===== src/rtl/relu_pkg.sv =====
// Shared types and helpers for the requantising activation blocks.
package relu_pkg;

  typedef enum logic {
    RELU_PLAIN = 1'b0,
    RELU_CLIP  = 1'b1
  } relu_mode_e;

  typedef struct packed {
    logic sop;
    logic eop;
    logic sof;
    logic eof;
  } stream_flags_t;

  localparam int RS_W = 64;

  // Round-half-up arithmetic right shift; wide enough that the bias add never overflows.
  function automatic logic signed [RS_W-1:0] round_shift(input logic signed [RS_W-1:0] x,
                                                         input int unsigned shift);
    logic signed [RS_W-1:0] half;
    half = 64'sd1 <<< (shift - 1);
    return (x + half) >>> shift;
  endfunction

endpackage


===== src/rtl/relu_lane.sv =====
// One channel of relu_requant: stage-1 round/shift, stage-2 clamp to [0, limit].
module relu_lane
  import relu_pkg::*;
#(
  parameter int IN_W  = 24,
  parameter int SHIFT = 13,
  parameter int OUT_W = 8
) (
  input  logic                    clk,
  input  logic                    reset_n,
  input  logic                    en,
  input  logic signed [IN_W-1:0]  sample,
  input  logic [OUT_W-1:0]        limit,
  output logic [OUT_W-1:0]        act_p2,
  output logic                    sat_p2
);

  localparam int R_W = IN_W - SHIFT + 1;

  logic signed [R_W-1:0] r_p1;
  logic signed [63:0]    r_wide;
  logic signed [63:0]    lim_wide;
  logic [OUT_W-1:0]      act_nxt;
  logic                  sat_nxt;

  // Stage 1: rounded, shifted accumulator
  always_ff @(posedge clk or negedge reset_n) begin
    if (!reset_n) begin
      r_p1 <= '0;
    end else if (en) begin
      r_p1 <= R_W'(round_shift(64'(sample), SHIFT));
    end
  end

  always_comb begin
    r_wide   = 64'(r_p1);
    lim_wide = 64'(limit);
    act_nxt  = r_wide[OUT_W-1:0];
    sat_nxt  = 1'b0;
    if (r_wide < 0) begin
      act_nxt = '0;
    end else if (r_wide > lim_wide) begin
      act_nxt = limit;
      sat_nxt = 1'b1;
    end
  end

  // Stage 2: clamped activation and its saturation flag
  always_ff @(posedge clk or negedge reset_n) begin
    if (!reset_n) begin
      act_p2 <= '0;
      sat_p2 <= 1'b0;
    end else if (en) begin
      act_p2 <= act_nxt;
      sat_p2 <= sat_nxt;
    end
  end

endmodule


===== src/rtl/relu_requant.sv =====
// Multi-channel ReLU / clipped ReLU requantiser with 2-stage ready/valid pipeline.
// Optional per-frame saturation counter enabled by defining RELU_SAT_CNT_EN.
module relu_requant
  import relu_pkg::*;
#(
  parameter int CH    = 1,
  parameter int IN_W  = 24,
  parameter int SHIFT = 13,
  parameter int OUT_W = 8,
  parameter int CNT_W = 20
) (
  input  logic                clk,
  input  logic                reset_n,
  input  logic [CH*IN_W-1:0]  data_i,
  input  logic                valid_i,
  output logic                ready_o,
  input  logic                sop_i,
  input  logic                eop_i,
  input  logic                sof_i,
  input  logic                eof_i,
  input  logic                mode_i,
  input  logic [OUT_W-1:0]    clip_i,
  output logic [CH*OUT_W-1:0] data_o,
  output logic                data_valid_o,
  input  logic                ready_i,
  output logic                sop_o,
  output logic                eop_o,
  output logic                sof_o,
  output logic                eof_o,
  output logic [CNT_W-1:0]    sat_cnt_o,
  output logic                sat_cnt_valid_o
);

  localparam logic [OUT_W-1:0] OUT_MAX = '1;

  logic          adv, acc;
  stream_flags_t flags_in, flags_p1, flags_p2;
  logic          vld_p1;
  relu_mode_e    mode_q, mode_p0;
  logic [OUT_W-1:0] clip_q, clip_p0, limit_p0, limit_p1;
  logic [CH-1:0] sat_p2;

  assign adv      = ready_i || !data_valid_o;
  assign ready_o  = adv;
  assign acc      = valid_i && adv;
  assign flags_in = '{sop: sop_i, eop: eop_i, sof: sof_i, eof: eof_i};

  // The sof beat itself already uses the freshly loaded mode/clip.
  always_comb begin
    mode_p0 = mode_q;
    clip_p0 = clip_q;
    if (acc && sof_i) begin
      mode_p0 = relu_mode_e'(mode_i);
      clip_p0 = clip_i;
    end
    limit_p0 = (mode_p0 == RELU_CLIP) ? clip_p0 : OUT_MAX;
  end

  always_ff @(posedge clk or negedge reset_n) begin
    if (!reset_n) begin
      mode_q <= RELU_PLAIN;
      clip_q <= OUT_MAX;
    end else begin
      mode_q <= mode_p0;
      clip_q <= clip_p0;
    end
  end

  // Stage 1 / stage 2 control, markers and the per-beat limit
  always_ff @(posedge clk or negedge reset_n) begin
    if (!reset_n) begin
      vld_p1       <= 1'b0;
      flags_p1     <= '0;
      limit_p1     <= '0;
      data_valid_o <= 1'b0;
      flags_p2     <= '0;
    end else if (adv) begin
      vld_p1       <= acc;
      flags_p1     <= acc ? flags_in : '0;
      limit_p1     <= limit_p0;
      data_valid_o <= vld_p1;
      flags_p2     <= flags_p1;
    end
  end

  assign sop_o = flags_p2.sop;
  assign eop_o = flags_p2.eop;
  assign sof_o = flags_p2.sof;
  assign eof_o = flags_p2.eof;

  for (genvar g = 0; g < CH; g++) begin : g_lane
    relu_lane #(.IN_W(IN_W), .SHIFT(SHIFT), .OUT_W(OUT_W)) u_lane (
      .clk    (clk),
      .reset_n(reset_n),
      .en     (adv),
      .sample (data_i[g*IN_W +: IN_W]),
      .limit  (limit_p1),
      .act_p2 (data_o[g*OUT_W +: OUT_W]),
      .sat_p2 (sat_p2[g])
    );
  end

`ifdef RELU_SAT_CNT_EN
  logic             leave;
  logic [CNT_W-1:0] cnt_q, beat_sat, base, total;
  logic [CNT_W:0]   sum;

  assign leave = adv && data_valid_o;

  always_comb begin
    beat_sat = '0;
    for (int i = 0; i < CH; i++) begin
      beat_sat = beat_sat + CNT_W'(sat_p2[i]);
    end
    base  = flags_p2.sof ? '0 : cnt_q;
    sum   = {1'b0, base} + {1'b0, beat_sat};
    total = sum[CNT_W] ? '1 : sum[CNT_W-1:0];
  end

  always_ff @(posedge clk or negedge reset_n) begin
    if (!reset_n) begin
      cnt_q           <= '0;
      sat_cnt_o       <= '0;
      sat_cnt_valid_o <= 1'b0;
    end else begin
      sat_cnt_valid_o <= leave && flags_p2.eof;
      if (leave) begin
        cnt_q <= total;
        if (flags_p2.eof) begin
          sat_cnt_o <= total;
        end
      end
    end
  end
`else
  logic unused_sat;
  assign unused_sat      = ^sat_p2;
  assign sat_cnt_o       = '0;
  assign sat_cnt_valid_o = 1'b0;
`endif

endmodule

===== config.mk =====
export PLATFORM = asap7
export DESIGN_NAME = relu_requant
export DESIGN_NICKNAME = d
export VERILOG_FILES = /design/src/rtl/relu_pkg.sv /design/src/rtl/relu_lane.sv /design/src/rtl/relu_requant.sv
export SDC_FILE = /design/constraint.sdc
export NUM_CORES = 1
export LEC_CHECK = 0
export ABC_AREA = 1
export BUFFER_PORTS_ARGS = -buffer_cell BUFx2_ASAP7_75t_R
export CAP_MARGIN = 10
export CELL_PAD_IN_SITES_DETAIL_PLACEMENT = 2
export CELL_PAD_IN_SITES_GLOBAL_PLACEMENT = 2
export CORE_MARGIN = 2
export CORE_UTILIZATION = 38
export CORNER = TC
export DETAILED_ROUTE_END_ITERATION = 8
export PLACE_DENSITY = 0.92
export SLEW_MARGIN = 30
export SYNTH_ARGS = -nofsm -noshare
export SYNTH_HDL_FRONTEND = slang
export SYNTH_SLANG_ARGS = --single-unit

===== constraint.sdc =====
# times in ps, capacitances in fF
create_clock -name clk -period 400 [get_ports clk]
set_input_delay 40 -clock clk [delete_from_list [all_inputs] [get_ports clk]]
set_output_delay 40 -clock clk [all_outputs]
set_load 0.5 [all_outputs]

==> impl_metrics.toml, run 1 <==
[run_status]
run_status = "finished, final reports clean"

[timing]
worst_pin_slew_ps = 136
rsz0062_at_grt = "no"
finalSetupViolations = 0
hold_viol_final = 0
maxSlewViolCount = 0
fin_tns_setup_ps = 0
fin_skew_ps = 6.68
setup_ws_ps = 86.8
period_needed_ps = 313
fin_crit_sh_pct = 78.3
max_freq_mhz = 3190
slew_headroom_pct = 57.6
fin_hold_ws_ps = 3.14

[finish]
diodes = 0
layout.nets = 424
mostFrequentLayoutCells = "56 x BUFx2, 54 x INVx1, 47 x DFFASRHQNx1, 47 x TIEHIx1, 24 x OAI21x1"
final-instance-count-excl-fill = 458
drive_gt1_share_pct = 27.1
area_growth_pct = 17.9
final_common_cell = "BUFx2"
final.fill_count = 687

[global_route]
gr-total-overflow = 0
grt.total_usage_pct = 5.26
grt_max_degree = 40
grt_pass1_vias = 2700
grt_pass1_wl_mm = 1.42

[route]
wl_per_cell_um = 1.86
drt-pass1-iter-count = 3
drtAntennaViolNets = 0
routed_via_density = 5.72
drtIter0Drc = 52
num_vias = 2622
drc_errors = 0
drt_wl_total_um = 851

[floorplan]
fp.dieH_um = 14.3
io_pins = 76
core_um2 = 102
start_util_pct = 39.4
rows = 37
die_w_um = 14.3
die-area_um2 = 204

[clocking]
cts_buffers = 5
h-tree-depth = 2
cts_sinks = 47
ctsLongestPathBuffers = 2
clk_latency_ps = 60
clkTransAtPathRegs_ps = 48
clock-root-buffer = "BUFx2"
cts_tree = "done"

[setup_path]
worst_setup_path_end_kind = "flip-flop"
crit_arrival_ps = 352
path_common_cell = "NOR2x2"
worstSetupStartpointType = "flip-flop"
crit_chain = "NOR2x2 > INVx2 > AND2x2 > AO21x1 > OA21x2 > NOR2x2 > AOI22x1"
cp.required_ps = 439
crit_path_top_delay_cell = "DFFASRHQNx1"
cp_top_family = "simple AND/OR/NAND/NOR gates"
cp_slowest_stage_delay_ps = 77
critical_path_buf_inv_count = 1
crit_path_max_fanout = 15
crit_type = "reg -> reg"

[placement]
portBuffers = 42
place_congestion = 0.559
dp_slack_ps = 96.7
dp_hpwl_um = 686
placed_cells_incl_taps = 442

[run]
cap_violations = 0

[synthesis]
yosys-top-cells-area = "DFFASRHQNx1 44%, OAI21x1 7.0%, INVx1 5.9%"
synthDominantAreaCellType = "DFFASRHQNx1"
netlist.area_leader.share_pct = 44.3
netlist_instances = 287
synth_area_um2 = 40.2
synth_cell_types = 36
synth_seq_cells = 47
yosysSeqAreaShare_pct = 44.3
yosysWarnings = 1
avgSynthCellArea_um2 = 0.140

[pwr]
p_per_area_mw_per_mm2 = 7740
leakage_nw = 27.6
vdd_ir_drop_max_mv = 2.09
p_total_mw = 0.367

[min_path]
hp-class = "in -> async"
[state kept, by name, summed over array words and instances, names as in the netlist, 4 cells and up]
name                  flops
g_lane.u_lane.act_p2      8
flags_p1                  4
g_lane.u_lane.r_p1       12
clip_q                    8
limit_p1                  8
[final timing paths]
path | start | slack, ps | cells past startpoint | to
worst max-delay path | data_valid_o | 87 | 7 | limit_p1[5]
worst min-delay path | reset_n | 3 | 2 | limit_p1[0]
worst max register to register | data_valid_o | 87 | 7 | limit_p1[5]
worst min register to register | flags_p1[1] | 57 | 1 | flags_p1[1]
max in group asynchronous | reset_n | 303 | 3 | g_lane[0].u_lane.act_p2[3]
min in group clk | data_i[13] | 3 | 3 | g_lane[0].u_lane.r_p1[0]
[cells by family (layout without fill, tap and decap cells)]
logic type / count (synthesis) / count (layout) / share of synthesized area (%)
AO/OA/AOI/OAI: 81 / 81 / 22.6
XOR/XNOR: 8 / 8 / 3.37
adder cells (fa/ha/maj): 1 / 1 / 0.326
buffers and inverters: 86 / 117 / 12.0
flip-flops: 47 / 47 / 44.3
other: 2 / 68 / 0.218
AND/OR/NAND/NOR: 62 / 62 / 17.1
[power by group]
group / internal [mW] / switching, mW
clock: 0.0183 / 0.0492
combinational: 0.0585 / 0.0745
sequential: 0.146 / 0.0205
[what timing repair did]
action | 4_1_cts | 5_1_grt
hold buffers | 6 | 2
hold endpoints to repair | 17 | 2
setup buffers | 0 | 0
resized for setup | 0 | 0
[worst reg2reg max path: stages, from the launching register on]
cell         delay (ps)
DFFASRHQNx1          77
NOR2x2               20
INVx2                37
AND2x2               54
AO21x1               24
OA21x2               27
NOR2x2               26
AOI22x1              28
[routing by layer]
metal	global-route usage, %	vias to the layer above	wire, um
M7	0	-	0
M5	1.99	0	39
M4	3.01	38	86
M1	-	1001	-
M6	0	0	0
M2	10.2	1465	307
M3	10.5	118	418
[per-stage QoR]
step	utilization, %	cell area, um2
after global placement	45.3	46.2
after detailed placement	45.3	46.2
after CTS	46.3	47.3
after floorplan	-	43.1
after global routing	46.5	47.4
final	46.5	47.4
[final cells by class]
class                      instances  area (um2)  area share (%)
sequential                        47        17.8            37.6
multi-input combinational        152        17.5            36.8
timing repair buffer              52        3.82            8.06
tie                               68        2.97            6.27
inverter                          57        2.54            5.35
tap                               74        2.16            4.55
clock buffer                       6       0.437           0.923
clock inverter                     2       0.204           0.431
[Yosys cell counts]
cell type and number:
XOR2x1 1, AOI22x1 9, AOI211x1 1, MAJx2 1, AND3x1 2, NAND2x2 1, NAND3x2 2, OR2x2 1
OR3x1 4, OA21x2 11, INVx2 3, AOI21x1 6, OA211x2 1, NOR3x2 2, OAI22x1 2, NOR2x2 4
DFFASRHQNx1 47, NOR3x1 1, AND2x2 11, OA22x2 2, BUFx2 28, TIEHIx1 1, OAI21x1 24, XNOR2x1 4
XNOR2x2 2, AND4x1 1, XOR2x2 1, NAND3x1 2, INVx1 54, AO21x1 22, NAND2x1 16, NOR2x1 13
BUFx12f 1, AND2x4 2, TIELOx1 1, AO32x1 3
Power figures use the tool's default switching activity.
==> run 2: changes to the inputs <==
- CORE_UTILIZATION: 38 -> 35
- PLACE_DENSITY: 0.92 -> 0.86
- clock period: 400 -> 290 ps (I/O delays scaled with it)
==> run 2 against run 1 <==
Fmax up 11%. Largest cell class unchanged. Critical path depth did not move. Utilization fell by 2.4 points.
==> impl_metrics.toml, run 2 (synthesis results as in run 1) <==
[run_status]
run_status = "finished, final reports clean"

[clocking]
cts_sinks = 47
cts_tree = "done"
h-tree-depth = 2
clkTransAtPathRegs_ps = 29
clk_latency_ps = 59
ctsLongestPathBuffers = 2
cts_buffers = 5
clock-root-buffer = "BUFx4"

[timing]
maxSlewViolCount = 0
rsz0062_at_grt = "yes"
period_needed_ps = 282
finalSetupViolations = 0
worst_pin_slew_ps = 98.3
slew_headroom_pct = 69.3
hold_viol_final = 0
fin_skew_ps = 3.56
fin_crit_sh_pct = 97.3
fin_hold_ws_ps = 2.57
max_freq_mhz = 3540
setup_ws_ps = 7.71

[route]
drc_errors = 0
routed_via_density = 5.56
drt_wl_total_um = 908
num_vias = 2678
drtAntennaViolNets = 0
wl_per_cell_um = 1.88
drtIter0Drc = 66
drt-pass1-iter-count = 3

[setup_path]
crit_type = "reg -> reg"
cp.required_ps = 331
crit_path_max_fanout = 8
worst_setup_path_end_kind = "flip-flop"
crit_arrival_ps = 324
worstSetupStartpointType = "flip-flop"
r2r.worst_path.cells = 7

[pwr]
p_per_area_mw_per_mm2 = 10800
p_clk_share_pct = 19.7
leakage_nw = 30.1
p_seq_share_pct = 42.1
swShare_pct = 37.8
internal_power_mw = 0.334
p_sw_mw = 0.203
vdd_ir_drop_max_mv = 2.79
p_total_mw = 0.536
p_comb_share_pct = 38.2

[global_route]
grt_pass1_vias = 2712
grt_pass1_wl_mm = 1.41
grt.total_usage_pct = 5.08
gr-total-overflow = 0
grt_max_degree = 40

[placement]
dp_hpwl_um = 701
place_congestion = 0.573
dp_slack_ps = 3.82
portBuffers = 42
placed_cell_area_um2 = 47.1

[floorplan]
fp.dieH_um = 14.7
io_pins = 76
core_um2 = 112
start_util_pct = 35.9
die_w_um = 14.7
die-area_um2 = 217
rows = 39

[finish]
final.fill_count = 736
diodes = 0
drive_gt1_share_pct = 30.7
final_util_pct = 44.1
top_register = "g_lane.u_lane.r_p1"
area_growth_pct = 23.0
regArea_um2 = 17.8
final_common_cell = "BUFx2"
largest_reg_flops = 12
mostFrequentLayoutCells = "57 x BUFx2, 54 x INVx1, 47 x DFFASRHQNx1, 47 x TIEHIx1, 24 x OAI21x1"
final_cell_area_um2 = 49.4
layout.nets = 444
multi_input_area_um2 = 17.6

[min_path]
min_delay_path_depth = 4
hp-class = "in -> reg"

[run]
cap_violations = 0
## run 2: cell types whose count changed in the layout (fill, tap and decap cells not counted), sizes merged
cell | before | now
BUF | 58 | 77
NAND2 | 17 | 18
## run 2: routing by layer
metal	track usage [%]	routed length [um]	up-vias
M7	0	0	-
M6	0	0	0
M5	1.60	43	0
M4	2.79	87	41
M3	10.3	443	119
M2	10.2	333	1476
M1	-	-	1042
## run 2: power groups by stage
stage	Combinational [mW]	Clock, mW	Sequential [mW]
floorplan	0.152	0	0.231
global placement	0.191	0	0.232
detailed placement	0.195	0	0.233
CTS	0.198	0.108	0.227
global route	0.219	0.114	0.229
finish	0.205	0.105	0.226
## run 2: final timing paths
check,start,end,slack [ps]
worst min register to register,flags_p1[1],flags_p1[1],59
worst min-delay path,clip_i[7],clip_q[7],3
max in group asynchronous,reset_n,g_lane[0].u_lane.act_p2[7],201
worst max-delay path,limit_p1[7],g_lane[0].u_lane.act_p2[4],8
worst max register to register,limit_p1[7],g_lane[0].u_lane.act_p2[4],8
min in group asynchronous,reset_n,clip_q[0],9
## run 2: cell type report
class / count / area share (%)
Timing Repair Buffer: 71 / 11.0
Sequential cell: 47 / 36.0
Clock buffer: 6 / 1.18
Multi-Input combinational cell: 153 / 35.6
Tie cell: 68 / 6.02
Tap cell: 78 / 4.60
Clock inverter: 2 / 0.413
Inverter: 57 / 5.13
## run 2: through the flow
stage | cells | setup TNS [ps]
floorplan | 353 | 0
global placement | 455 | 0
detailed placement | 455 | 0
CTS | 474 | 0
global route | 482 | -18.9
finish | 482 | 0
## run 2: critical path, stage by stage (launching register included)
cell	delay, ps
DFFASRHQNx1	80
XNOR2x1	33
NAND2x1	23
NOR3x1	23
AOI21x1	30
NAND2x2	29
AND2x2	31
OAI21x1	12
## run 2: timing repair
action,4_1_cts,5_1_grt
setup buffers,0,4
endpoints found under the hold margin,25,3
setup endpoints to repair,0,8
gates resized for setup,0,1
hold buffers,11,3
==> run 3: changes to the inputs <==
--- a/config.mk
+++ b/config.mk
@@ -12,3 +12,3 @@
 export CELL_PAD_IN_SITES_GLOBAL_PLACEMENT = 2
-export CORE_MARGIN = 2
+export CORE_MARGIN = 1
 export CORE_UTILIZATION = 35
==> constraint.sdc (replaced) <==
# times in ps, capacitances in fF
create_clock -name clk -period 290 [get_ports clk]
set_input_delay 58 -clock clk [delete_from_list [all_inputs] [get_ports clk]]
set_output_delay 58 -clock clk [all_outputs]
set_load 0.5 [all_outputs]
==> run 3 against run 2 <==
Global-route usage increased by 1.2 points. Cell area fell by 1.4%. Combinational power down 3%.
==> impl_metrics.toml, run 3 (synthesis results as in run 1) <==
[clocking]
cts_sinks = 47
cts_buffers = 5
ctsLongestPathBuffers = 2
cts_tree = "done"
clk_latency_ps = 60
clock-root-buffer = "BUFx4"
h-tree-depth = 2
clkTransAtPathRegs_ps = 31

[route]
wl_m2_um = 313
drt-pass1-iter-count = 2
drtIter0Drc = 74
drtAntennaViolNets = 0
routed_via_density = 5.70
wl_per_cell_um = 1.74
drc_errors = 0
drt_wl_total_um = 811
num_vias = 2663
wl_m4_um = 53
wl_m3_um = 413

[timing]
period_needed_ps = 278
finalSetupViolations = 0
maxSlewViolCount = 0
max_freq_mhz = 3600
fin_tns_setup_ps = 0
hold_viol_final = 0
fin_crit_sh_pct = 95.9
rsz0062_at_grt = "no"
worst_pin_slew_ps = 106
fin_skew_ps = 4.58
slew_headroom_pct = 67.0

[min_path]
min_delay_path_depth = 2
hp-class = "in -> reg"
whs_endpoint = "flags_p1[2]"
min_from = "eop_i"

[setup_path]
worstSetupStartpointType = "flip-flop"
r2r_slack_ps = 12
crit_arrival_ps = 320
reg2reg_to = "g_lane[0].u_lane.act_p2[1]"
crit_type = "reg -> reg"
crit_path_max_fanout = 8
worst_setup_path_end_kind = "flip-flop"
reg2reg_from = "limit_p1[7]"
cp.required_ps = 332
r2r.worst_path.cells = 8

[floorplan]
die-area_um2 = 162
fp.dieH_um = 12.7
rows = 39
core_um2 = 112
io_pins = 76
die_w_um = 12.7
start_util_pct = 35.9

[finish]
diodes = 0
final_cell_area_um2 = 48.7
final_common_cell = "INVx1"
drive_gt1_share_pct = 28.0
top_register = "g_lane.u_lane.r_p1"
area_growth_pct = 21.2
largest_reg_flops = 12
layout.nets = 429
mostFrequentLayoutCells = "54 x INVx1, 47 x DFFASRHQNx1, 47 x TIEHIx1"

[pwr]
p_clk_share_pct = 22.1
p_total_mw = 0.546
p_seq_share_pct = 41.5
p_comb_share_pct = 36.4
p_per_area_mw_per_mm2 = 11200
leakage_nw = 29.3
swShare_pct = 37.4
vdd_ir_drop_max_mv = 2.79
p_sw_mw = 0.204
internal_power_mw = 0.342

[placement]
placed_cell_area_um2 = 47.0
portBuffers = 42
dp_hpwl_um = 626
place_congestion = 0.575

[global_route]
grt_max_degree = 40
gr-total-overflow = 0
grt_pass1_wl_mm = 1.33
grt.total_usage_pct = 6.32
grt_pass1_vias = 2719

[run_status]
run_status = "finished, final reports clean"

[run]
cap_violations = 0
[run 3: metrics by stage]
stage,setup WS [ps],std cells,hold slack (ps),utilization (%)
2_1_floorplan,21.1,353,31.3,-
3_3_place_gp,11.6,454,59.5,42.0
3_5_place_dp,5.43,454,60.4,42.0
4_1_cts,3.36,463,11.5,43.1
5_1_grt,0.689,467,9.10,43.5
6_report,11.8,467,11.4,43.5
[run 3: what timing repair did]
item | CTS | global route
endpoints found under the hold margin | 3 | 0
gates cloned | 0 | 1
hold buffers | 1 | 0
resized for setup | 1 | 2
setup buffers | 0 | 3
pin swaps | 0 | 1
setup endpoints to repair | 1 | 9
[run 3: critical path, stage by stage (launching register included)]
cell	delay (ps)
DFFASRHQNx1	80
XNOR2x1	33
NAND2x1	21
AOI211x1	16
NOR2x1	18
OAI21x1	23
NAND2x2	35
OAI21x1	17
OAI21x1	15
[run 3: layer usage]
metal / GRT usage, % / part of all wire, % / up-vias
M2: 13.3 / 39 / 1488
M6: 0 / 0 / 0
M1: - / - / 1012
M3: 13.3 / 51 / 123
M4: 2.34 / 6.5 / 40
M7: 0 / 0 / -
M5: 1.97 / 3.8 / 0
[run 3: worst max-delay path by stage]
stage	start	slack, ps	depth (start not counted)	to
after floorplan	g_lane[0].u_lane.r_p1[7]	21	9	g_lane[0].u_lane.act_p2[0]
after global placement	limit_p1[7]	12	8	g_lane[0].u_lane.act_p2[6]
after detailed placement	limit_p1[7]	5	8	g_lane[0].u_lane.act_p2[5]
after CTS	limit_p1[7]	3	8	g_lane[0].u_lane.act_p2[5]
after global routing	limit_p1[7]	0.7	8	g_lane[0].u_lane.act_p2[5]
final	limit_p1[7]	12	8	g_lane[0].u_lane.act_p2[1]
[run 3: cell type report]
cell class,count,area [um2]
flip-flops and latches,47,17.8
well taps,78,2.27
multi-input cells,153,17.6
fillers,731,63.3
clock inverters,2,0.423
repair buffers,56,4.39
tie cells,68,2.97
clock buffers,6,0.714
inverters,57,2.54
[run 3: power groups by stage]
| stage | Combinational (mW) | Sequential (mW) | Clock (mW) |
|---|---|---|---|
| 6_report | 0.199 | 0.227 | 0.121 |
| 5_1_grt | 0.211 | 0.229 | 0.129 |
| 4_1_cts | 0.193 | 0.228 | 0.122 |
| 3_5_place_dp | 0.192 | 0.233 | 0 |
| 3_3_place_gp | 0.189 | 0.232 | 0 |
| 2_1_floorplan | 0.152 | 0.231 | 0 |
